This design was run with a modified .lib file in place of the original IHP SG13G2 PDK's. Gate delays, capacitances and power were changed (see the excerpt below), so these are not the results of the original IHP SG13G2. The PDK's .lef, .gds and wire RC files are unchanged.

==> config.mk <==
export PLATFORM = ihp-sg13g2
export DESIGN_NAME = pdm_modulator
export DESIGN_NICKNAME = d
export VERILOG_FILES = /design/src/rtl/pdm_modulator.sv
export SDC_FILE = /design/constraint.sdc
export NUM_CORES = 1
export LEC_CHECK = 0
export BUFFER_PORTS_ARGS = -buffer_cell sg13g2_buf_2
export CAP_MARGIN = 20
export CORE_ASPECT_RATIO = 0.6
export CORE_MARGIN = 25
export CORE_UTILIZATION = 44
export DETAILED_ROUTE_END_ITERATION = 8
export LIB_FILES = /design/modified/sg13g2_stdcell_typ_1p20V_25C.lib
export PLACE_DENSITY = 0.69
export SYNTH_ARGS = -nofsm -noshare
export SYNTH_HDL_FRONTEND = slang
export SYNTH_SLANG_ARGS = --single-unit
==> constraint.sdc <==
create_clock -name clk -period 3.4 [get_ports clk]
set_input_delay 0.34 -clock clk [delete_from_list [all_inputs] [get_ports clk]]
set_output_delay 0.34 -clock clk [all_outputs]
set_load 0.01 [all_outputs]
==> src/rtl/pdm_modulator.sv <==
`default_nettype none
// ============================================================================
//  Module      : pdm_modulator
//  Description : PCM-to-PDM converter. A small sample FIFO feeds a
//                second-order saturating sigma-delta loop that emits one PDM
//                bit per rising edge of the sclk level; a new PCM sample is
//                taken every OSR bit ticks.
//  Revision    : 1.0 - initial release
// ============================================================================
module pdm_modulator #(
   parameter int OSR        = 125,
   parameter int FIFO_DEPTH = 4
) (
   input  logic               clk,
   input  logic               reset,
   input  logic               sclk,
   input  logic signed [15:0] x_i,
   input  logic               write,
   output logic               full,
   output logic               pdo,
   output logic               underrun
);

   // Pointer, occupancy and oversampling-counter widths
   localparam int c_aw = $clog2(FIFO_DEPTH);
   localparam int c_cw = $clog2(FIFO_DEPTH + 1);
   localparam int c_ow = (OSR > 1) ? $clog2(OSR) : 1;

   localparam logic [c_cw-1:0] c_depth   = c_cw'(FIFO_DEPTH);
   localparam logic [c_ow-1:0] c_os_last = c_ow'(OSR - 1);

   // Loop arithmetic runs in 26 bits so the sums never wrap before clamping
   localparam logic signed [25:0] c_sat_max = 26'sd8388607;
   localparam logic signed [25:0] c_sat_min = -26'sd8388608;
   localparam logic signed [25:0] c_fb_pos  = 26'sd32767;
   localparam logic signed [25:0] c_fb_neg  = -26'sd32768;

   // Bit-clock edge detection
   logic                r_sclk_d;
   logic                w_tick;

   // Sample FIFO
   logic signed [15:0]  r_mem [FIFO_DEPTH];
   logic [c_aw-1:0]     r_wr_ptr;
   logic [c_aw-1:0]     r_rd_ptr;
   logic [c_cw-1:0]     r_count;
   logic                w_empty;
   logic                w_load;
   logic                w_pop;
   logic                w_push;

   // Sample sequencing
   logic [c_ow-1:0]     r_os_cnt;
   logic signed [15:0]  r_cur_sample;
   logic                r_underrun;

   // Sigma-delta state and next-state terms
   logic signed [23:0]  r_int1;
   logic signed [23:0]  r_int2;
   logic                r_pdo;
   logic signed [25:0]  w_fb;
   logic signed [25:0]  w_sum1;
   logic signed [25:0]  w_sum2;
   logic signed [23:0]  w_int1_n;
   logic signed [23:0]  w_int2_n;

   // Clamp a wide loop sum into the 24-bit integrator range
   function automatic logic signed [23:0] sat24(input logic signed [25:0] v);
      if (v > c_sat_max) begin
         sat24 = 24'sh7FFFFF;
      end else if (v < c_sat_min) begin
         sat24 = 24'sh800000;
      end else begin
         sat24 = v[23:0];
      end
   endfunction

   // One tick per sclk rising edge; a load happens on the first tick of a frame
   assign w_tick  = sclk & ~r_sclk_d;
   assign w_empty = (r_count == '0);
   assign w_load  = w_tick & (r_os_cnt == '0);
   assign w_pop   = w_load & ~w_empty;
   // A full FIFO still accepts a write when the same clock frees an entry
   assign w_push  = write & ((r_count != c_depth) | w_pop);

   assign full     = (r_count == c_depth);
   assign pdo      = r_pdo;
   assign underrun = r_underrun;

   // Delayed copy of the bit clock level for edge detection
   always_ff @(posedge clk or posedge reset) begin
      if (reset) begin
         r_sclk_d <= 1'b0;
      end else begin
         r_sclk_d <= sclk;
      end
   end

   // FIFO pointers and occupancy; simultaneous push and pop keeps the count
   always_ff @(posedge clk or posedge reset) begin
      if (reset) begin
         r_wr_ptr <= '0;
         r_rd_ptr <= '0;
         r_count  <= '0;
      end else begin
         if (w_push) begin
            r_wr_ptr <= r_wr_ptr + c_aw'(1);
         end
         if (w_pop) begin
            r_rd_ptr <= r_rd_ptr + c_aw'(1);
         end
         case ({w_push, w_pop})
            2'b10:   r_count <= r_count + c_cw'(1);
            2'b01:   r_count <= r_count - c_cw'(1);
            default: r_count <= r_count;
         endcase
      end
   end

   // FIFO storage; contents need no reset because the pointers define validity
   always_ff @(posedge clk) begin
      if (w_push) begin
         r_mem[r_wr_ptr] <= x_i;
      end
   end

   // Frame counter, sample load from the FIFO head, and the underrun pulse
   always_ff @(posedge clk or posedge reset) begin
      if (reset) begin
         r_os_cnt     <= '0;
         r_cur_sample <= '0;
         r_underrun   <= 1'b0;
      end else begin
         r_underrun <= w_load & w_empty;
         if (w_tick) begin
            if (r_os_cnt == c_os_last) begin
               r_os_cnt <= '0;
            end else begin
               r_os_cnt <= r_os_cnt + c_ow'(1);
            end
         end
         if (w_load) begin
            // An empty FIFO feeds silence rather than repeating stale data
            r_cur_sample <= w_empty ? 16'sd0 : r_mem[r_rd_ptr];
         end
      end
   end

   // Next integrator values; uses the sample held before any same-tick load
   always_comb begin
      w_fb     = r_pdo ? c_fb_pos : c_fb_neg;
      w_sum1   = $signed({{2{r_int1[23]}}, r_int1})
               + $signed({{10{r_cur_sample[15]}}, r_cur_sample})
               - w_fb;
      w_int1_n = sat24(w_sum1);
      w_sum2   = $signed({{2{r_int2[23]}}, r_int2})
               + $signed({{2{w_int1_n[23]}}, w_int1_n})
               - w_fb;
      w_int2_n = sat24(w_sum2);
   end

   // Loop state and output bit advance only on a tick
   always_ff @(posedge clk or posedge reset) begin
      if (reset) begin
         r_int1 <= '0;
         r_int2 <= '0;
         r_pdo  <= 1'b0;
      end else if (w_tick) begin
         r_int1 <= w_int1_n;
         r_int2 <= w_int2_n;
         r_pdo  <= ~w_int2_n[23];
      end
   end

endmodule
`default_nettype wire

==> ihp-sg13g2_excerpts/config.mk <==
# From ihp-sg13g2/config.mk (excerpt)
# The design's config.mk overrides what is set with ?=.
export DONT_USE_CELLS += \
sg13g2_lgcp_1 \
sg13g2_sighold \
sg13g2_slgcp_1 \
sg13g2_dfrbp_2
export MIN_ROUTING_LAYER    ?= Metal2
export MAX_ROUTING_LAYER    ?= Metal5
==> ihp-sg13g2_excerpts/tech.lef <==
# From ihp-sg13g2/lef/sg13g2_tech.lef (excerpt)
LAYER Metal2
  TYPE ROUTING ;
  DIRECTION VERTICAL ;
  PITCH 0.48 ;
  WIDTH 0.20 ;
END Metal2
LAYER Metal3
  TYPE ROUTING ;
  DIRECTION HORIZONTAL ;
  PITCH 0.42 ;
  WIDTH 0.20 ;
END Metal3
LAYER Metal4
  TYPE ROUTING ;
  DIRECTION VERTICAL ;
  PITCH 0.48 ;
  WIDTH 0.20 ;
END Metal4
LAYER Metal5
  TYPE ROUTING ;
  DIRECTION HORIZONTAL ;
  PITCH 0.42 ;
  WIDTH 0.20 ;
END Metal5
# From ihp-sg13g2/lef/sg13g2_stdcell.lef (excerpt)
SITE CoreSite
  CLASS CORE ;
  SIZE 0.48 BY 3.78 ;
END CoreSite
==> ihp-sg13g2_excerpts/setRC.tcl <==
# From ihp-sg13g2/setRC.tcl (excerpt)
# Resistance in kohm and capacitance in pF, per um of wire. Final timing uses extracted values instead.
set_layer_rc -layer Metal2 -resistance 2.53519E-03 -capacitance 1.69121E-04
set_layer_rc -layer Metal3 -resistance 1.54329E-03 -capacitance 1.82832E-04
set_layer_rc -layer Metal4 -resistance 6.31424E-04 -capacitance 1.66454E-04
set_layer_rc -layer Metal5 -resistance 6.84051E-04 -capacitance 8.57431E-05
set_wire_rc -signal -resistance 2.07259E-03 -capacitance 1.73072E-04
set_wire_rc -clock -resistance 2.48603E-03 -capacitance 1.44812E-04
==> ihp-sg13g2_excerpts/modified/cells.lib <==
/* modified .lib (not the original values) */
/* An excerpt, not the whole library; the values are the modified ones that the flow read. Cells:
   for some kinds of gate, the type with the most total area after synthesis of run 1. Some cells of
   the worst setup path after synthesis of run 1 are included. Delay tables are given for some arcs
   of that path, cut to the rows and columns near its slews and loads. Where several tables fit an
   arc's edges, the slowest sets its delay; tables that set no delay on this path are left out. The
   other tables are samples, cut to their first index points. Other cells, attributes and tables are
   omitted. */
/* /design/modified/sg13g2_stdcell_typ_1p20V_25C.lib (modified) */
library (sg13g2_stdcell_typ_1p20V_25C) {
  delay_model : table_lookup;
  capacitive_load_unit (1,pf);
  leakage_power_unit : "1pW";
  time_unit : "1ns";
  voltage_unit : "1V";
  nom_voltage : 1.2;
  power_lut_template (POWER_7x7ds1) {
    variable_1 : input_transition_time;
    variable_2 : total_output_net_capacitance;
  }
  lu_table_template (TIMING_DELAY_7x7ds1) {
    variable_1 : input_net_transition;
    variable_2 : total_output_net_capacitance;
  }
  power_lut_template (passive_POWER_7x1ds1) {
    variable_1 : input_transition_time;
  }
  cell (sg13g2_a21oi_1) {
    area : 9.072;
    cell_leakage_power : 66.3967;
    pin (Y) {
      direction : "output";
      function : "!((A1*A2)+B1)";
    }
    pin (A1) {
      direction : "input";
      capacitance : 0.0020796;
      rise_capacitance : 0.00206028;
      fall_capacitance : 0.00209892;
    }
    pin (A2) {
      direction : "input";
      capacitance : 0.00210415;
      rise_capacitance : 0.00213612;
      fall_capacitance : 0.00207218;
    }
    pin (B1) {
      direction : "input";
      capacitance : 0.00198602;
      rise_capacitance : 0.00203467;
      fall_capacitance : 0.00193738;
    }
  }
  cell (sg13g2_a22oi_1) {
    area : 10.8486;
    pin (Y) {
      direction : "output";
      function : "!((A1*A2)+(B1*B2))";
      timing () {
        related_pin : "B1";
        timing_sense : negative_unate;
        timing_type : combinational;
        when : "(A1 * !A2)";
        cell_rise (TIMING_DELAY_7x7ds1) {
          index_1 ("0.0186, 0.0966");
          index_2 ("0.001, 0.0234");
          values ( \
            "0.032497, 0.107892", \
            "0.0499284, 0.128379" \
          );
        }
      }
    }
    pin (A1) {
      direction : "input";
      capacitance : 0.00214149;
      rise_capacitance : 0.00212559;
      fall_capacitance : 0.00215739;
    }
    pin (A2) {
      direction : "input";
      capacitance : 0.00213603;
      rise_capacitance : 0.00217147;
      fall_capacitance : 0.00210059;
    }
    pin (B1) {
      direction : "input";
      capacitance : 0.00209613;
      rise_capacitance : 0.00219078;
      fall_capacitance : 0.00200148;
    }
    pin (B2) {
      direction : "input";
      capacitance : 0.00208062;
      rise_capacitance : 0.00212437;
      fall_capacitance : 0.00203688;
    }
  }
  cell (sg13g2_and2_1) {
    area : 9.072;
    cell_leakage_power : 115.592;
    pin (X) {
      direction : "output";
      function : "(A*B)";
    }
    pin (A) {
      direction : "input";
      capacitance : 0.00190692;
      rise_capacitance : 0.00190828;
      fall_capacitance : 0.00190556;
    }
    pin (B) {
      direction : "input";
      capacitance : 0.00190209;
      rise_capacitance : 0.00194212;
      fall_capacitance : 0.00186206;
    }
  }
  cell (sg13g2_and3_2) {
    area : 12.7008;
    pin (X) {
      direction : "output";
      function : "(A*B*C)";
      timing () {
        related_pin : "C";
        timing_sense : positive_unate;
        timing_type : combinational;
        cell_fall (TIMING_DELAY_7x7ds1) {
          index_1 ("0.0186, 0.0966, 0.174");
          index_2 ("0.001, 0.0468");
          values ( \
            "0.07869, 0.143038", \
            "0.117949, 0.183005", \
            "0.146947, 0.213824" \
          );
        }
      }
    }
    pin (A) {
      direction : "input";
      capacitance : 0.00191585;
      rise_capacitance : 0.00191305;
      fall_capacitance : 0.00191864;
    }
    pin (B) {
      direction : "input";
      capacitance : 0.00189297;
      rise_capacitance : 0.00192812;
      fall_capacitance : 0.00185782;
    }
    pin (C) {
      direction : "input";
      capacitance : 0.00189588;
      rise_capacitance : 0.00193947;
      fall_capacitance : 0.00185229;
    }
  }
  cell (sg13g2_buf_1) {
    area : 7.2576;
    cell_leakage_power : 59.5712;
    pin (X) {
      direction : "output";
      function : "A";
    }
    pin (A) {
      direction : "input";
      capacitance : 0.00208232;
      rise_capacitance : 0.00210931;
      fall_capacitance : 0.00205533;
    }
  }
  cell (sg13g2_buf_8) {
    area : 23.5872;
    pin (X) {
      direction : "output";
      function : "A";
      timing () {
        related_pin : "A";
        timing_sense : positive_unate;
        timing_type : combinational;
        cell_rise (TIMING_DELAY_7x7ds1) {
          index_1 ("0.0186, 0.0966");
          index_2 ("0.001, 0.1872");
          values ( \
            "0.0424615, 0.0978204", \
            "0.0711957, 0.127448" \
          );
        }
      }
    }
    pin (A) {
      direction : "input";
      capacitance : 0.00788052;
      rise_capacitance : 0.00801214;
      fall_capacitance : 0.0077489;
    }
  }
  cell (sg13g2_dfrbpq_1) {
    area : 48.9888;
    cell_leakage_power : 474.78;
    pin (Q) {
      direction : "output";
      function : "IQ";
      timing () {
        related_pin : "CLK";
        timing_sense : non_unate;
        timing_type : rising_edge;
        cell_rise (TIMING_DELAY_7x7ds1) {
          index_1 ("0.0186, 0.0966");
          index_2 ("0.001, 0.0234");
          values ( \
            "0.0937872, 0.132934", \
            "0.11633, 0.155821" \
          );
        }
      }
    }
    pin (CLK) {
      direction : "input";
      capacitance : 0.00227114;
      rise_capacitance : 0.00243487;
      fall_capacitance : 0.00208012;
      internal_power () {
        rise_power (passive_POWER_7x1ds1) {
          index_1 ("0.0186, 0.0966, 0.174");
          values ( \
            "0.0117096, 0.0113001, 0.0113281" \
          );
        }
      }
    }
    pin (D) {
      direction : "input";
      capacitance : 0.00116409;
      rise_capacitance : 0.00115581;
      fall_capacitance : 0.00117237;
    }
    pin (RESET_B) {
      direction : "input";
      capacitance : 0.00417106;
      rise_capacitance : 0.0041792;
      fall_capacitance : 0.00416427;
    }
    ff (IQ,IQN) {
      clear : "RESET_B'";
      clocked_on : "CLK";
      next_state : "D";
    }
  }
  cell (sg13g2_inv_1) {
    area : 5.4432;
    cell_leakage_power : 70.5636;
    pin (Y) {
      direction : "output";
      function : "!(A)";
      timing () {
        related_pin : "A";
        timing_sense : negative_unate;
        timing_type : combinational;
        cell_rise (TIMING_DELAY_7x7ds1) {
          index_1 ("0.0186, 0.0966");
          index_2 ("0.001, 0.0234, 0.039");
          values ( \
            "0.0168631, 0.0696155, 0.105072", \
            "0.0326634, 0.104451, 0.14132" \
          );
        }
      }
    }
    pin (A) {
      direction : "input";
      capacitance : 0.00260938;
      rise_capacitance : 0.00265647;
      fall_capacitance : 0.0025623;
    }
  }
  cell (sg13g2_mux2_1) {
    area : 18.144;
    cell_leakage_power : 211.852;
    pin (X) {
      direction : "output";
      function : "(!S*A0)+(S*A1)";
      timing () {
        related_pin : "S";
        timing_sense : negative_unate;
        timing_type : combinational;
        when : "(A0 * !A1)";
        cell_fall (TIMING_DELAY_7x7ds1) {
          index_1 ("0.0186, 0.0966, 0.174");
          index_2 ("0.001, 0.0234");
          values ( \
            "0.1095, 0.1617", \
            "0.135874, 0.188018", \
            "0.15268, 0.204731" \
          );
        }
      }
      internal_power () {
        related_pin : "S";
        rise_power (POWER_7x7ds1) {
          index_1 ("0.0186, 0.0966");
          index_2 ("0.001, 0.0234, 0.039");
          values ( \
            "0.00989368, 0.0103085, 0.0103385", \
            "0.00979412, 0.0101879, 0.0102516" \
          );
        }
      }
    }
    pin (A0) {
      direction : "input";
      capacitance : 0.00219663;
      rise_capacitance : 0.00223018;
      fall_capacitance : 0.00216308;
    }
    pin (A1) {
      direction : "input";
      capacitance : 0.00227884;
      rise_capacitance : 0.00231225;
      fall_capacitance : 0.00224543;
    }
    pin (S) {
      direction : "input";
      capacitance : 0.00398974;
      rise_capacitance : 0.00402631;
      fall_capacitance : 0.00395318;
    }
  }
  cell (sg13g2_nand2_1) {
    area : 7.2576;
    cell_leakage_power : 48.7474;
    pin (Y) {
      direction : "output";
      function : "!(A*B)";
    }
    pin (A) {
      direction : "input";
      capacitance : 0.00300137;
      rise_capacitance : 0.00304475;
      fall_capacitance : 0.00295799;
    }
    pin (B) {
      direction : "input";
      capacitance : 0.00309724;
      rise_capacitance : 0.00321987;
      fall_capacitance : 0.00297461;
    }
  }
  cell (sg13g2_nand3b_1) {
    area : 12.7008;
    pin (Y) {
      direction : "output";
      function : "!(!A_N*B*C)";
      timing () {
        related_pin : "A_N";
        timing_sense : positive_unate;
        timing_type : combinational;
        cell_fall (TIMING_DELAY_7x7ds1) {
          index_1 ("0.0186, 0.0966, 0.174");
          index_2 ("0.001, 0.0234");
          values ( \
            "0.0533037, 0.14984", \
            "0.0753963, 0.171946", \
            "0.0889924, 0.185594" \
          );
        }
      }
    }
    pin (A_N) {
      direction : "input";
      capacitance : 0.00231146;
      rise_capacitance : 0.00234262;
      fall_capacitance : 0.00228029;
    }
    pin (B) {
      direction : "input";
      capacitance : 0.00309201;
      rise_capacitance : 0.00320194;
      fall_capacitance : 0.00298208;
    }
    pin (C) {
      direction : "input";
      capacitance : 0.00310943;
      rise_capacitance : 0.0032356;
      fall_capacitance : 0.00298327;
    }
  }
  cell (sg13g2_nor2_1) {
    area : 7.2576;
    cell_leakage_power : 50.5833;
    pin (Y) {
      direction : "output";
      function : "!(A+B)";
    }
    pin (A) {
      direction : "input";
      capacitance : 0.0022197;
      rise_capacitance : 0.00219889;
      fall_capacitance : 0.0022405;
    }
    pin (B) {
      direction : "input";
      capacitance : 0.00213091;
      rise_capacitance : 0.00218472;
      fall_capacitance : 0.0020771;
    }
  }
  cell (sg13g2_nor2_2) {
    area : 10.8864;
    pin (Y) {
      direction : "output";
      function : "!(A+B)";
      timing () {
        related_pin : "A";
        timing_sense : negative_unate;
        timing_type : combinational;
        cell_fall (TIMING_DELAY_7x7ds1) {
          index_1 ("0.0186, 0.0966");
          index_2 ("0.001, 0.0234, 0.039");
          values ( \
            "0.0182065, 0.039129, 0.0526609", \
            "0.0376452, 0.0708138, 0.0875413" \
          );
        }
      }
    }
    pin (A) {
      direction : "input";
      capacitance : 0.00423642;
      rise_capacitance : 0.00420305;
      fall_capacitance : 0.0042698;
    }
    pin (B) {
      direction : "input";
      capacitance : 0.00409115;
      rise_capacitance : 0.00419832;
      fall_capacitance : 0.00398398;
    }
  }
  cell (sg13g2_o21ai_1) {
    area : 9.072;
    cell_leakage_power : 131.706;
    pin (Y) {
      direction : "output";
      function : "!((A1+A2)*B1)";
      timing () {
        related_pin : "A1";
        timing_sense : negative_unate;
        timing_type : combinational;
        cell_fall (TIMING_DELAY_7x7ds1) {
          index_1 ("0.0186, 0.0966, 0.174");
          index_2 ("0.001, 0.0234");
          values ( \
            "0.0370742, 0.113107", \
            "0.0585698, 0.141244", \
            "0.0719088, 0.165038" \
          );
        }
      }
    }
    pin (A1) {
      direction : "input";
      capacitance : 0.00354013;
      rise_capacitance : 0.00363739;
      fall_capacitance : 0.00344287;
    }
    pin (A2) {
      direction : "input";
      capacitance : 0.00350763;
      rise_capacitance : 0.00370392;
      fall_capacitance : 0.00331134;
    }
    pin (B1) {
      direction : "input";
      capacitance : 0.00337011;
      rise_capacitance : 0.0034646;
      fall_capacitance : 0.00327562;
    }
  }
  cell (sg13g2_or2_1) {
    area : 9.072;
    cell_leakage_power : 79.2775;
    pin (X) {
      direction : "output";
      function : "(A+B)";
      timing () {
        related_pin : "A";
        timing_sense : positive_unate;
        timing_type : combinational;
        cell_rise (TIMING_DELAY_7x7ds1) {
          index_1 ("0.0186, 0.0966");
          index_2 ("0.001, 0.0234");
          values ( \
            "0.0383294, 0.0831919", \
            "0.0636007, 0.108819" \
          );
        }
      }
    }
    pin (A) {
      direction : "input";
      capacitance : 0.00239469;
      rise_capacitance : 0.00238552;
      fall_capacitance : 0.00240384;
    }
    pin (B) {
      direction : "input";
      capacitance : 0.00222821;
      rise_capacitance : 0.00227849;
      fall_capacitance : 0.00217791;
    }
  }
  cell (sg13g2_tiehi) {
    area : 7.2576;
    cell_leakage_power : 50.5175;
    pin (L_HI) {
      direction : "output";
      function : "1";
    }
  }
  cell (sg13g2_xnor2_1) {
    area : 14.5152;
    cell_leakage_power : 107.122;
    pin (Y) {
      direction : "output";
      function : "!(A^B)";
      internal_power () {
        related_pin : "B";
        rise_power (POWER_7x7ds1) {
          index_1 ("0.0186, 0.0966, 0.174");
          index_2 ("0.001, 0.0234, 0.039");
          values ( \
            "0.00644327, 0.0064165, 0.00627032", \
            "0.00617015, 0.00629785, 0.00626682", \
            "0.00617467, 0.00630914, 0.0062646" \
          );
        }
      }
    }
    pin (A) {
      direction : "input";
      capacitance : 0.004385;
      rise_capacitance : 0.00441088;
      fall_capacitance : 0.00435911;
    }
    pin (B) {
      direction : "input";
      capacitance : 0.00396888;
      rise_capacitance : 0.0039855;
      fall_capacitance : 0.00395227;
    }
  }
  cell (sg13g2_xor2_1) {
    area : 14.5152;
    pin (X) {
      direction : "output";
      function : "(A^B)";
      timing () {
        related_pin : "A";
        timing_sense : positive_unate;
        timing_type : combinational;
        when : "!B";
        cell_rise (TIMING_DELAY_7x7ds1) {
          index_1 ("0.0186, 0.0966, 0.174");
          index_2 ("0.001, 0.0234");
          values ( \
            "0.0481297, 0.137779", \
            "0.0728303, 0.162025", \
            "0.08952, 0.178292" \
          );
        }
      }
    }
    pin (A) {
      direction : "input";
      capacitance : 0.00448131;
      rise_capacitance : 0.00453465;
      fall_capacitance : 0.00442797;
    }
    pin (B) {
      direction : "input";
      capacitance : 0.00400578;
      rise_capacitance : 0.00406908;
      fall_capacitance : 0.00394247;
    }
  }
}
# results with the modified .lib
-- Yosys cells after proc, flatten, opt, wreduce, memory -nomap -nowiden
Memory sizes are Yosys's and may differ from the RTL's.
Cells that the tools add are included.
W data, S select, Z words.
- bits in writable memories: 64
- input port bits: 20
- register bits: 81
- output and inout port bits: 3
- memories kept: 1
- add/sub/neg operators: 9
- bitwise operators: 9
- reductions and logical operators: 3
- order comparisons: 4
- equality and inequality tests: 5
- mux-type cells: 10
- memories (name ; words ; bits a word ; rd ports ; clocked after Yosys merged registers in ; wr ports ; line ; text):
    r_mem ; 4 ; 16 ; 1 ; 0 ; 1 ; 43 ; logic signed [15:0] r_mem [FIFO_DEPTH];
- operators by type and width (cell ; count):
    $mux W24 ; 4
    $gt A26 B24 Y1 const B ; 2
    $lt A26 B24 Y1 const B ; 2
    $sub A25 B26 Y26 ; 2
    $mux W26 ; 1
    $add A24 B16 Y25 ; 1
    $add A24 B24 Y25 ; 1
    $mux W16 ; 1
    $add A7 B1 Y7 const B ; 1
    $eq A7 B7 Y1 const B ; 1
    $logic_not A7 Y1 ; 1
    $mux W7 ; 1
    $pmux W3 S2 ; 1
    $and A1 B1 Y1 ; 5
    $add A2 B1 Y2 const B ; 2
    $add A3 B1 Y3 const B ; 1
    $eq A3 B3 Y1 const B ; 1
    $logic_not A3 Y1 ; 1
    $ne A3 B3 Y1 const B ; 1
    $not A1 Y1 ; 3
    $sub A3 B1 Y3 const B ; 1
    $eq A2 B1 Y1 const B ; 1
    $eq A2 B2 Y1 const B ; 1
    $mux W1 ; 2
    other kinds (2) ; 2

-- Depth between registers and ports, before layout
Gate-level depths: netlist of run 1.
- depth after elaboration: 11
- gate-level depth with buffers: 36
- gate-level depth less buffers: 21

-- Worst setup path before layout of run 1
OpenSTA, ideal clock, no wires.
- path kind: reg2reg
- from: register r_int1[4]
- to: register r_int2[10]
- data required time: 3.329 ns
- arrival time: 2.356 ns
- stages on the path, launching flop included: 31
- path buffers: 9
- slack: 0.973 ns
- path through: dfrbpq_1 -> buf_8 -> xor2_1 -> mux2_1 -> a22oi_1 -> buf_2 -> and3_1 -> buf_2 -> a221oi_1 -> buf_8 -> nand3b_1 -> buf_8 -> buf_8 -> and4_1 -> nor4_1 -> buf_4 -> mux2_1 -> a22oi_1 -> and3_1 -> a21oi_1 -> o21ai_1 -> nand4_1 -> a221oi_1 -> o21ai_1 -> and3_2 -> a221oi_1 -> and4_1 -> buf_2 -> nor2_2 -> buf_4 -> a22oi_1
- longest elaborated chain between the ends: 10
- elaborated cells on any way between the ends: 12
- classes of those cells: add/sub: 4; order compare: 4; mux: 4
- RTL lines (item ; line ; text):
    from (decl) ; 58 ; logic signed [23:0] r_int1;
    from (signal assigned) ; 169 ; r_int1 <= w_int1_n;
    $add A24 B16 Y25 * ; 153 ; + $signed({{10{r_cur_sample[15]}}, r_cur_sample})
    $sub A25 B26 Y26 * ; 154 ; - w_fb;
    $lt A26 B24 Y1 ; 71 ; end else if (v < c_sat_min) begin
    $mux W24 ; 71 ;
    $mux W24 * ; 69 ; if (v > c_sat_max) begin
    $add A24 B24 Y25 * ; 157 ; + $signed({{2{w_int1_n[23]}}, w_int1_n})
    $sub A25 B26 Y26 * ; 158 ; - w_fb;
    $lt A26 B24 Y1 ; 71 ;
    $mux W24 ; 71 ;
    $mux W24 * ; 69 ;
    to (signal assigned) ; 170 ; r_int2 <= w_int2_n;
    to (decl) ; 59 ; logic signed [23:0] r_int2;
Mark *: on every way between the ends. The rest lies on a longest branch, timed or not.
A chain may end at the register's enable or synchronous reset.

-- Worst setup path after layout of run 1
- from: register r_pdo (netlist: pdo)
- to: register r_int2[20]
- longest elaborated chain between the ends: 10
- elaborated cells on any way between the ends: 12
- classes of those cells: add/sub: 3; order compare: 4; mux: 5
- RTL lines (item ; line ; text):
    from (decl) ; 60 ; logic r_pdo;
    from (signal assigned) ; 171 ; r_pdo <= ~w_int2_n[23];
    $mux W26 * ; 151 ; w_fb = r_pdo ? c_fb_pos : c_fb_neg;
    $sub A25 B26 Y26 ; 154 ;
    $lt A26 B24 Y1 ; 71 ;
    $mux W24 ; 71 ;
    $mux W24 ; 69 ;
    $add A24 B24 Y25 ; 157 ;
    $sub A25 B26 Y26 * ; 158 ;
    $lt A26 B24 Y1 ; 71 ;
    $mux W24 ; 71 ;
    $mux W24 * ; 69 ;
Marks and branches as above.

-- Use of the excerpt's cells after synthesis of run 1
- cells by type (library cell ; count ; area of all instances (sq um)):
    dfrbpq_1 ; 145 ; 7103.4
    mux2_1 ; 92 ; 1669.2
    xnor2_1 ; 105 ; 1524.1
    o21ai_1 ; 149 ; 1351.7
    nand2_1 ; 168 ; 1219.3
    buf_1 ; 153 ; 1110.4
    a21oi_1 ; 118 ; 1070.5
    nor2_1 ; 139 ; 1008.8
    a22oi_1 ; 93 ; 1008.9
    buf_8 ; 31 ; 731.2
    and2_1 ; 58 ; 526.2
    xor2_1 ; 32 ; 464.5
    inv_1 ; 79 ; 430.0
    or2_1 ; 29 ; 263.1
    nand3b_1 ; 17 ; 215.9
    and3_2 ; 4 ; 50.8
    nor2_2 ; 3 ; 32.7
    tiehi ; 1 ; 7.3
    types not in the excerpt (24) ; 568 ; 6943.7
    total ; 1984 ; 26731.7

-- Slew, load and delay along the worst setup path after synthesis of run 1
OpenSTA, ideal clock, no wires.
- path kind: reg2reg
- clock arrival at the launching flip-flop: 0.0000 ns
- arc by arc (library cell ; arc ; edges ; input transition (ns) ; load capacitance (pF) ; arc delay (ns) ; arrival at the output (ns)):
    dfrbpq_1 ; CLK->Q ; rise->rise ; 0.0000 ; 0.0080 ; 0.1006 ; 0.1006
    buf_8 ; A->X ; rise->rise ; 0.0264 ; 0.0312 ; 0.0544 ; 0.1550
    xor2_1 ; A->X ; rise->rise ; 0.0223 ; 0.0125 ; 0.0952 ; 0.2502
    mux2_1 ; S->X ; rise->fall ; 0.0872 ; 0.0021 ; 0.1352 ; 0.3854
    a22oi_1 ; A2->Y ; fall->rise ; 0.0257 ; 0.0024 ; 0.0414 ; 0.4268
    buf_2 ; A->X ; rise->rise ; 0.0344 ; 0.0106 ; 0.0596 ; 0.4864
    and3_1 ; C->X ; rise->rise ; 0.0260 ; 0.0024 ; 0.1062 ; 0.5926
    buf_2 ; A->X ; rise->rise ; 0.0290 ; 0.0073 ; 0.0537 ; 0.6463
    a221oi_1 ; B2->Y ; rise->fall ; 0.0209 ; 0.0078 ; 0.0452 ; 0.6915
    buf_8 ; A->X ; fall->fall ; 0.0538 ; 0.0152 ; 0.0645 ; 0.7560
    nand3b_1 ; A_N->Y ; fall->fall ; 0.0171 ; 0.0078 ; 0.0820 ; 0.8380
    buf_8 ; A->X ; fall->fall ; 0.0672 ; 0.0195 ; 0.0705 ; 0.9085
    [7 not listed] ; n/a ; n/a ; n/a ; n/a ; n/a ; n/a
    a21oi_1 ; A1->Y ; rise->fall ; 0.0355 ; 0.0057 ; 0.0377 ; 1.5442
    o21ai_1 ; A1->Y ; fall->rise ; 0.0318 ; 0.0030 ; 0.0687 ; 1.6129
    nand4_1 ; A->Y ; rise->fall ; 0.0542 ; 0.0040 ; 0.0653 ; 1.6781
    a221oi_1 ; A1->Y ; fall->rise ; 0.0606 ; 0.0058 ; 0.0944 ; 1.7725
    o21ai_1 ; A1->Y ; rise->fall ; 0.0812 ; 0.0079 ; 0.0792 ; 1.8518
    and3_2 ; C->X ; fall->fall ; 0.0564 ; 0.0055 ; 0.1040 ; 1.9558
    a221oi_1 ; A2->Y ; fall->rise ; 0.0258 ; 0.0019 ; 0.0739 ; 2.0297
    and4_1 ; D->X ; rise->rise ; 0.0538 ; 0.0024 ; 0.1514 ; 2.1810
    buf_2 ; A->X ; rise->rise ; 0.0355 ; 0.0078 ; 0.0568 ; 2.2378
    nor2_2 ; A->Y ; rise->fall ; 0.0220 ; 0.0065 ; 0.0243 ; 2.2621
    buf_4 ; A->X ; fall->fall ; 0.0242 ; 0.0200 ; 0.0595 ; 2.3216
    a22oi_1 ; B1->Y ; fall->rise ; 0.0231 ; 0.0012 ; 0.0340 ; 2.3557
- arrival time: 2.3557 ns
- data required time: 3.3288 ns
- slack: 0.9732 ns

# results with the modified .lib
==> impl_results.md, run 1 <==
- Status: complete, but fails checks
- Violated checks: max-fanout violations
- Hold_ws: 0.172 ns
- Yosys top cell area share: a little over a quarter
- Clk sinks: approximately 150
- Period utilization: ~94%
- Final setup TNS: 0 ns
- Number of diodes: 0
- Mean Syn Cell Area: 13.5 sq um
- Gr busiest metal: Metal2
- Cell accounting for the most synthesized area: dfrbpq_1
- RSZ-0062 raised after global routing: false
- Final Skew: 0.00994 ns
- First-pass GRT wire length: 91200 um
- Critical Path Source Type: flop
- Min-delay worst type: flop to flop
- Crit path DAT: roughly 3.3 ns
- Worst-path clk slew: about 0.02 ns
- Final WS setup: around 0.2 ns
- Slew headroom: around 83%
- Total Routing Usage GR: 8.49%
- Max-Cap Viols: 0
- Synth Register Bits: about 150
- Vias per cell: between 6 and 7
- DR DRC count: 0
- Top_reg_cell synth: dfrbpq_1
- Die ar.: approximately 0.09 sq mm
- Total CTS buffers: slightly below 50
- Clock root buffer master: buf_16
- Final setup viols: 0
- Core ar.: around 0.060 sq mm
- DR WL/cell: 29.3 um
- Grt Metal4 use: less than 1%
- Worst-path fanout max: 8
- Vias in the first global route: 13983
- Starting Density: around 45%
- Buf+Inv Stages, Crit Path: 7
- Register area: roughly 0.0071 sq mm
- Area growth syn-to-layout: 3.83%
- Final net count: ~2000
- H-tree depth: 5
- FP Rows: 50
- Area of the multi-input gates: between 0.015 and 0.02 sq mm
- Crit path largest cell delay: approximately 0.21 ns
- Drt pass-1 iters: 5
- Most frequent CP cell: buf_1
- Initial antenna violation count: 0
- Die span in x: 368 um
- Worst path required time: about 3.5 ns
- Routability cong.: roughly 0.53
- Hold-fix buffers, CTS: 0
- Tap Count: 0
- I/O pins: 23
- Final hold vios: 0
- Register area share after synthesis: around a quarter
- Yosys cell types: between 40 and 50
- Post-route minimum period: around 3.2 ns
- Vias: around 14000
- Fmax: approximately 0.31 GHz
- First DRT Iteration DRCs: 880
- Routing usage on Metal2: 16.9%
- Pins Over Slew Limit: 0
- Critical Path End Type: flop
- Dpl hpwl: ~46000 um
- WS Path Type: flop to flop
- CP max stage cell: o21ai_1
- Share of cells above drive strength 1: 6.55%
- Cells after Synth: 1984
- Worst-skew pair later-pin latency: between 0.2 and 0.25 ns
- Worst Max-Slew Pin Slew: roughly 0.42 ns
- Port Buffer Count: 22
- Die height: 241 um
- Max Root-Sink Buffers: 3
- Cell Area, Synth: approximately 0.027 sq mm
- CTS tree: built
- Ys Warns: 1
- Setup slack after placement: 0.169 ns
- Delay-heaviest family, CP: compound AO/OA/AOI/OAI gates
- Synth area leaders: dfrbpq_1 (27%), mux2_1 (6.2%), xnor2_1 (5.7%), o21ai_1 (5.1%), nand2_1 (4.6%)
- Max-fanout violation count: 1
- Routed Antenna Nets: 0
- Detailed Route WL: 58600 um
- Largest net degree at the start of global routing: 17
- Global route total overflow: 0
- Fillers: around 3600
- GR Metal3 Demand/Resource: between 10% and 20%
==> metrics by stage <==
step / std cells / instance area (sq um) / utilization (%)
CTS: 1987 / 27700 / 46.0
global route: 1999 / 27800 / 46.2
global placement: 1923 / 25300 / 42.1
finish: 1999 / 27800 / 46.2
floorplan: 2047 / 27200 / -
detailed placement: 1923 / 25300 / 42.1
==> worst paths after layout <==
path | from | end | slack [ns] | cells after the start
setup / recovery | pdo$_DFFE_PP0P_ | r_int2[20]$_DFFE_PP0P_ | 0.20 | 27
max in group asynchronous | reset | r_int1[11]$_DFFE_PP0P_ | 2.33 | 6
hold / removal | r_wr_ptr[1]$_DFFE_PP0P_ | r_wr_ptr[1]$_DFFE_PP0P_ | 0.17 | 1
min in group asynchronous | reset | r_os_cnt[6]$_DFFE_PP0P_ | 0.37 | 2
setup reg to reg | pdo$_DFFE_PP0P_ | r_int2[20]$_DFFE_PP0P_ | 0.20 | 27
hold reg to reg | r_wr_ptr[1]$_DFFE_PP0P_ | r_wr_ptr[1]$_DFFE_PP0P_ | 0.17 | 1
==> cell type report <==
type,count,share of cell area (%)
multi-input combinational,1457,57.5
tie,64,1.67
clock buffer,64,8.50
timing repair buffer,187,5.12
inverter,82,1.65
sequential,145,25.6
==> placed cells by master (no fill, tap or decap), drive strengths merged, types with 43 or more instances in the layout <==
cell type  netlist  final
nor2           142    142
xnor2          105    105
a221oi          50     50
o21ai          149    149
tiehi            1     64
buf            299    251
mux2            93     93
and2            58     58
inv             82     82
dfrbpq         145    145
a21oi          125    125
a21o            57     57
a22oi           93     93
nand2          170    170
nand2b          43     43
nand3           77     77
nor3            63     63
==> metal layers <==
metal | wire (um) | vias up
Metal5 | 1080 | -
Metal1 | - | 6877
Metal2 | 24900 | 6368
Metal3 | 30900 | 418
Metal4 | 1750 | 56
==> state kept, by name, indices dropped and copies added, names as in the netlist <==
register	flops
pdo	1
r_count	3
r_cur_sample	16
r_int1	24
r_int2	24
r_mem	64
r_os_cnt	7
r_rd_ptr	2
r_sclk_d	1
r_wr_ptr	2
underrun	1
==> cell usage after synthesis (43+ instances only) <==
master and count:
a21o_1 57, a21oi_1 118, a221oi_1 50, a22oi_1 93, and2_1 58, buf_1 153
buf_2 82, dfrbpq_1 145, inv_1 79, mux2_1 92, nand2_1 168, nand2b_1 43
nand3_1 77, nor2_1 139, nor3_1 57, o21ai_1 149, xnor2_1 105
==> logic make-up (layout without fill, tap and decap cells) <==
family | Yosys count | after routing | share of synthesized area [%]
mux | 109 | 109 | 8.60
other cells | 1 | 64 | 0.0271
flops | 145 | 145 | 26.6
xor+xnor | 137 | 137 | 7.44
buf+inv | 381 | 333 | 13.8
compound gates | 474 | 474 | 18.6
simple gates | 737 | 737 | 25.0
==> what timing repair did <==
action,4_1_cts,5_1_grt
setup endpoints to repair,0,23
gates resized for setup,0,1
setup buffers,0,12
hold endpoints to repair,0,0
Power of run 1 is not shown: default switching activity piles up to over one toggle a cycle in this logic, so the estimate is an artifact.
==> run 2, diff against run 1 <==
ABC_AREA = 1   (was not set)
PLACE_DENSITY = 0.71   (was 0.69)
# results with the modified .lib
==> impl_results.md, run 2 <==
- Worst path required time: around 3.6 ns
- Crit. Startpoint: pdo$_DFFE_PP0P_
- Tap Count: 0
- Top-count cell post-synth: a21oi_1
- Hold-fix buffers, CTS: 0
- Total CTS buffers: a little under 50
- Final net count: 1481
- Final Skew: just over 0.005 ns
- First DRT Iteration DRCs: ~420
- Violated checks: max-fanout violations
- Critical Path End Type: flop
- Detailed Route WL: between 30000 and 40000 um
- Compound-Gate Fraction of Synth Area: between 10% and 20%
- Mux contribution to synthesized area: less than 1%
- Worst-skew pair later-pin latency: between 0.2 and 0.3 ns
- Core ar.: ~0.040 sq mm
- FF-to-FF Start: pdo$_DFFE_PP0P_
- RSZ-0062 raised after global routing: false
- Routed Antenna Nets: 0
- Clk sinks: 145
- Vias in the first global route: just under 9000
- Routability cong.: approximately 0.44
- Post-synth top cells: a21oi_1 (230), nor2_1 (205), dfrbpq_1 (145)
- CTS tree: built
- Drt pass-1 iters: 4
- Xor/xnor share of the synthesized area: around a tenth
- Ys Warns: 1
- Most frequent cells in the layout: a21oi_1 (230), nor2_1 (205), dfrbpq_1 (145), inv_1 (139), nand2_1 (109)
- H-tree depth: 5
- Top_reg_cell synth: dfrbpq_1
- Cell Area, Synth: ~0.018 sq mm
- Delay-heaviest family, CP: buffers and inverters
- Area growth syn-to-layout: 11.9%
- Worst-path fanout max: 8
- Die span in x: just over 300 um
- Crit path largest cell delay: 0.14 ns
- Register area share after synthesis: between 30% and 40%
- Max reg flops: 64
- Global route total overflow: 0
- Min-delay worst type: primary input to flop
- Final setup TNS: 0 ns
- Share of cells above drive strength 1: between 10 and 15%
- CP max stage cell: dfrbpq_1
- Buf+Inv Stages, Crit Path: 16
- Total Routing Usage GR: approximately 6.7%
- Worst-path clk slew: 0.02 ns
- Critical Path Source Type: flop
- First-pass GRT wire length: around 53000 um
- Slew headroom: a little under nine tenths
- Most common cell after layout, fill and taps aside: a21oi_1
- Dpl hpwl: between 20000 and 30000 um
- Vias per cell: ~5.7
- Starting Density: 44.6%
- DR WL/cell: roughly 22 um
- Synth area leaders: dfrbpq_1 (40%), a21oi_1 (12%), xnor2_1 (8.3%), nor2_1 (8.3%), a21oi_2 (4.6%)
- Number of diodes: 0
- Vias: between 8000 and 9000
- WS Path Type: flop to flop
- I/O pins: 23
- Fmax: 0.332 GHz
- DR DRC count: 0
- Synth Register Bits: 145
- Top Registers: r_mem (64), r_int1 (24), r_int2 (24)
- Min-delay src: sclk
- Cells after Synth: 1294
- Cell accounting for the most synthesized area: dfrbpq_1
- Final setup viols: 0
- Simple-gate portion of the synthesized area: roughly a fifth
- Reg with most FFs: r_mem
- Worst Max-Slew Pin Slew: ~0.37 ns
- Max-Cap Viols: 0
- Crit path DAT: approximately 3.2 ns
- Main combinational cell family by area after synthesis: simple AND/OR/NAND/NOR gates
- Max-fanout violation count: 1
- Final hold vios: 0
- Initial antenna violation count: 0
- Period utilization: 88.7%
- Yosys top cell area share: between 30% and 40%
- Mean Syn Cell Area: 13.9 sq um
- Port Buffer Count: 22
- Die ar.: between 0.06 and 0.07 sq mm
- Post-route minimum period: slightly above 3 ns
- Largest net degree at the start of global routing: 17
- Max Root-Sink Buffers: 3
- FP Rows: 41
- Status: complete, but fails checks
- Yosys cell types: 35
- Clock root buffer master: buf_8
- Pins Over Slew Limit: 0
- Most frequent CP cell: a21oi_2
- Die height: just over 200 um
## run 2: worst paths after layout
| check | end | slack (ns) | cells past startpoint |
|---|---|---|---|
| max | r_int2[16]$_DFFE_PP0P_ | 0.38 | 54 |
| min | r_sclk_d$_DFF_PP0_ | 0.15 | 1 |
| max reg2reg | r_int2[16]$_DFFE_PP0P_ | 0.38 | 54 |
| min reg2reg | r_count[2]$_DFFE_PP0P_ | 0.17 | 1 |
| max in group asynchronous | r_int1[15]$_DFFE_PP0P_ | 2.47 | 6 |
| min in group asynchronous | r_os_cnt[5]$_DFFE_PP0P_ | 0.23 | 2 |
## run 2: logic make-up (layout without fill, tap and decap cells)
logic type | after synthesis | count (layout)
other | 1 | 64
DFF | 145 | 145
and+or+nand+nor | 470 | 470
muxes | 1 | 1
xor gates and xnor gates | 130 | 130
buffers and inverters | 214 | 331
AOI/OAI and AO/OA | 333 | 333
## run 2: metrics by stage
stage          hold WS, ns  instance area, sq um  instances  util [%]  setup WS, ns
6_report             0.146                 20100       1474      49.9         0.385
5_1_grt              0.116                 20100       1474      49.9        0.0427
4_1_cts              0.124                 20100       1474      49.9         0.339
3_5_place_dp         0.164                 18500       1410      45.8         0.359
3_3_place_gp         0.164                 18500       1410      45.8         0.488
2_1_floorplan        0.154                 18400       1357         -          1.11
## run 2: cell type report
cell class | count | area, sq um
tie | 64 | 464
clock buffer | 64 | 1640
inverter | 157 | 909
sequential | 145 | 7100
timing repair buffer | 110 | 840
fill | 2366 | 20200
multi-input combinational | 934 | 9140
## run 2: what timing repair did
action	4_1_cts	5_1_grt
resized for setup	0	1
setup buffers	0	0
endpoints found under the setup margin	0	6
## run 2: layer usage
metal   GRT usage [%]  vias to the layer above  wire length (um)  part of all wire, %
Metal1              -                     4525                 -                    -
Metal2           14.4                     3783             15000                   47
Metal3           12.6                      104             16600                   52
Metal4              0                        2               457                  1.4
Metal5              0                        -                 7                0.022
Power of run 2 is left out for the same reason.
==> run 3, diff against run 2 <==
ABC_CLOCK_PERIOD_IN_PS = 3400   (was not set)
CELL_PAD_IN_SITES_DETAIL_PLACEMENT = 0   (was not set)
CELL_PAD_IN_SITES_GLOBAL_PLACEMENT = 1   (was not set)
PLACE_DENSITY = 0.84   (was 0.71)
# results with the modified .lib
==> impl_results.md, run 3 (synthesis results as in run 2) <==
- Detailed Route WL: between 30000 and 40000 um
- WS Path Type: flop to flop
- Core ar.: between 0.04 and 0.05 sq mm
- Post-route minimum period: around 3.0 ns
- Min-delay worst type: primary input to flop
- Final setup viols: 0
- Top Registers: r_mem (64), r_int1 (24), r_int2 (24)
- Max Root-Sink Buffers: 3
- Routed Antenna Nets: 0
- Max reg flops: 64
- Most frequent cells in the layout: a21oi_1 (230), nor2_1 (205), dfrbpq_1 (145), inv_1 (139), nand2_1 (109)
- Reg with most FFs: r_mem
- Share of cells above drive strength 1: between 10% and 20%
- Hold-fix buffers, CTS: 0
- Vias per cell: 5.60
- Max-fanout violation count: 1
- Port Buffer Count: 22
- I/O pins: 23
- Crit path DAT: 3.18 ns
- Critical Path End Type: flop
- Final hold vios: 0
- DR WL/cell: between 20 and 25 um
- Setup slack after placement: 0.426 ns
- Pins Over Slew Limit: 0
- Violated checks: max-fanout violations
- Vias: 8238
- Final WS setup: just over 0.4 ns
- Initial antenna violation count: 0
- RSZ-0062 raised after global routing: false
- Status: complete, but fails checks
- Drt pass-1 iters: 4
- Most common cell after layout, fill and taps aside: a21oi_1
- Die height: slightly above 200 um
- Critical Path Source Type: flop
- DR DRC count: 0
- Slew headroom: roughly nine tenths
- Worst path required time: between 3 and 4 ns
- Final Util: 49.8%
- Buf+Inv Stages, Crit Path: 14
- Vias in the first global route: 8638
- Routability cong.: 0.432
- Max-Cap Viols: 0
- Die span in x: around 310 um
- CTS tree: built
- Die ar.: roughly 0.064 sq mm
- Total Routing Usage GR: 6.63%
- Final setup TNS: 0 ns
- Period utilization: about 88%
- Total CTS buffers: between 40 and 50
- Worst Max-Slew Pin Slew: roughly 0.22 ns
- Placed cells: between 1000 and 1500
- Dpl hpwl: 25500 um
- Post-CTS Setup Bufs: 0
- Number of diodes: 0
- Layout Cells excl Fill: around 1500
- Most frequent CP cell: a21oi_2
- FP Rows: 41
- Starting Density: between 40 and 50%
- Area growth syn-to-layout: 11.9%
- Worst-path clk slew: approximately 0.02 ns
- Worst-path fanout max: 8
- Global route total overflow: 0
- Tap Count: 0
- Final net count: between 1000 and 1500
- Worst-skew pair later-pin latency: roughly 0.26 ns
- H-tree depth: 5
- Final Skew: between 0.006 and 0.007 ns
- Post-cts resize count: 0
- Clk sinks: roughly 150
- Largest net degree at the start of global routing: 17
- Fmax: between 0.3 and 0.4 GHz
- Crit path largest cell delay: around 0.20 ns
- CP max stage cell: dfrbpq_1
- First DRT Iteration DRCs: 290
- Clock root buffer master: buf_8
- Delay-heaviest family, CP: compound AO/OA/AOI/OAI gates
- First-pass GRT wire length: a little over 50000 um
==> run 3: cell type report <==
cell class / instances / area [sq um]
Fill cell: 2379 / 20200
Multi-Input combinational cell: 934 / 9140
Sequential cell: 145 / 7100
Clock buffer: 64 / 1640
Inverter: 157 / 909
Timing Repair Buffer: 107 / 836
Tie cell: 64 / 464
==> run 3: metrics by stage <==
| stage | cell area [sq um] | hold WS, ns |
|---|---|---|
| 2_1_floorplan | 18400 | 0.154 |
| 3_3_place_gp | 18500 | 0.163 |
| 3_5_place_dp | 18500 | 0.165 |
| 4_1_cts | 20100 | 0.121 |
| 5_1_grt | 20100 | 0.118 |
| 6_report | 20100 | 0.151 |
==> run 3: worst paths after layout <==
kind | start | end | slack, ns | depth (start not counted)
max in group asynchronous | reset | r_cur_sample[10]$_DFFE_PP0P_ | 2.41 | 6
hold / removal | sclk | r_sclk_d$_DFF_PP0_ | 0.15 | 1
min in group asynchronous | reset | r_count[1]$_DFFE_PP0P_ | 0.27 | 2
hold reg to reg | r_count[2]$_DFFE_PP0P_ | r_count[2]$_DFFE_PP0P_ | 0.17 | 1
setup / recovery | pdo$_DFFE_PP0P_ | r_int2[10]$_DFFE_PP0P_ | 0.41 | 53
setup reg to reg | pdo$_DFFE_PP0P_ | r_int2[10]$_DFFE_PP0P_ | 0.41 | 53
==> run 3: metal layers <==
| metal | track usage (%) | vias to the layer above | part of all wire, % | wire [um] |
|---|---|---|---|---|
| Metal4 | 0 | 0 | 0.86 | 276 |
| Metal1 | - | 4511 | - | - |
| Metal2 | 13.7 | 3663 | 46 | 14700 |
| Metal3 | 12.9 | 64 | 53 | 17000 |
| Metal5 | 0 | - | 0 | 0 |
Power of run 3 is left out for the same reason.
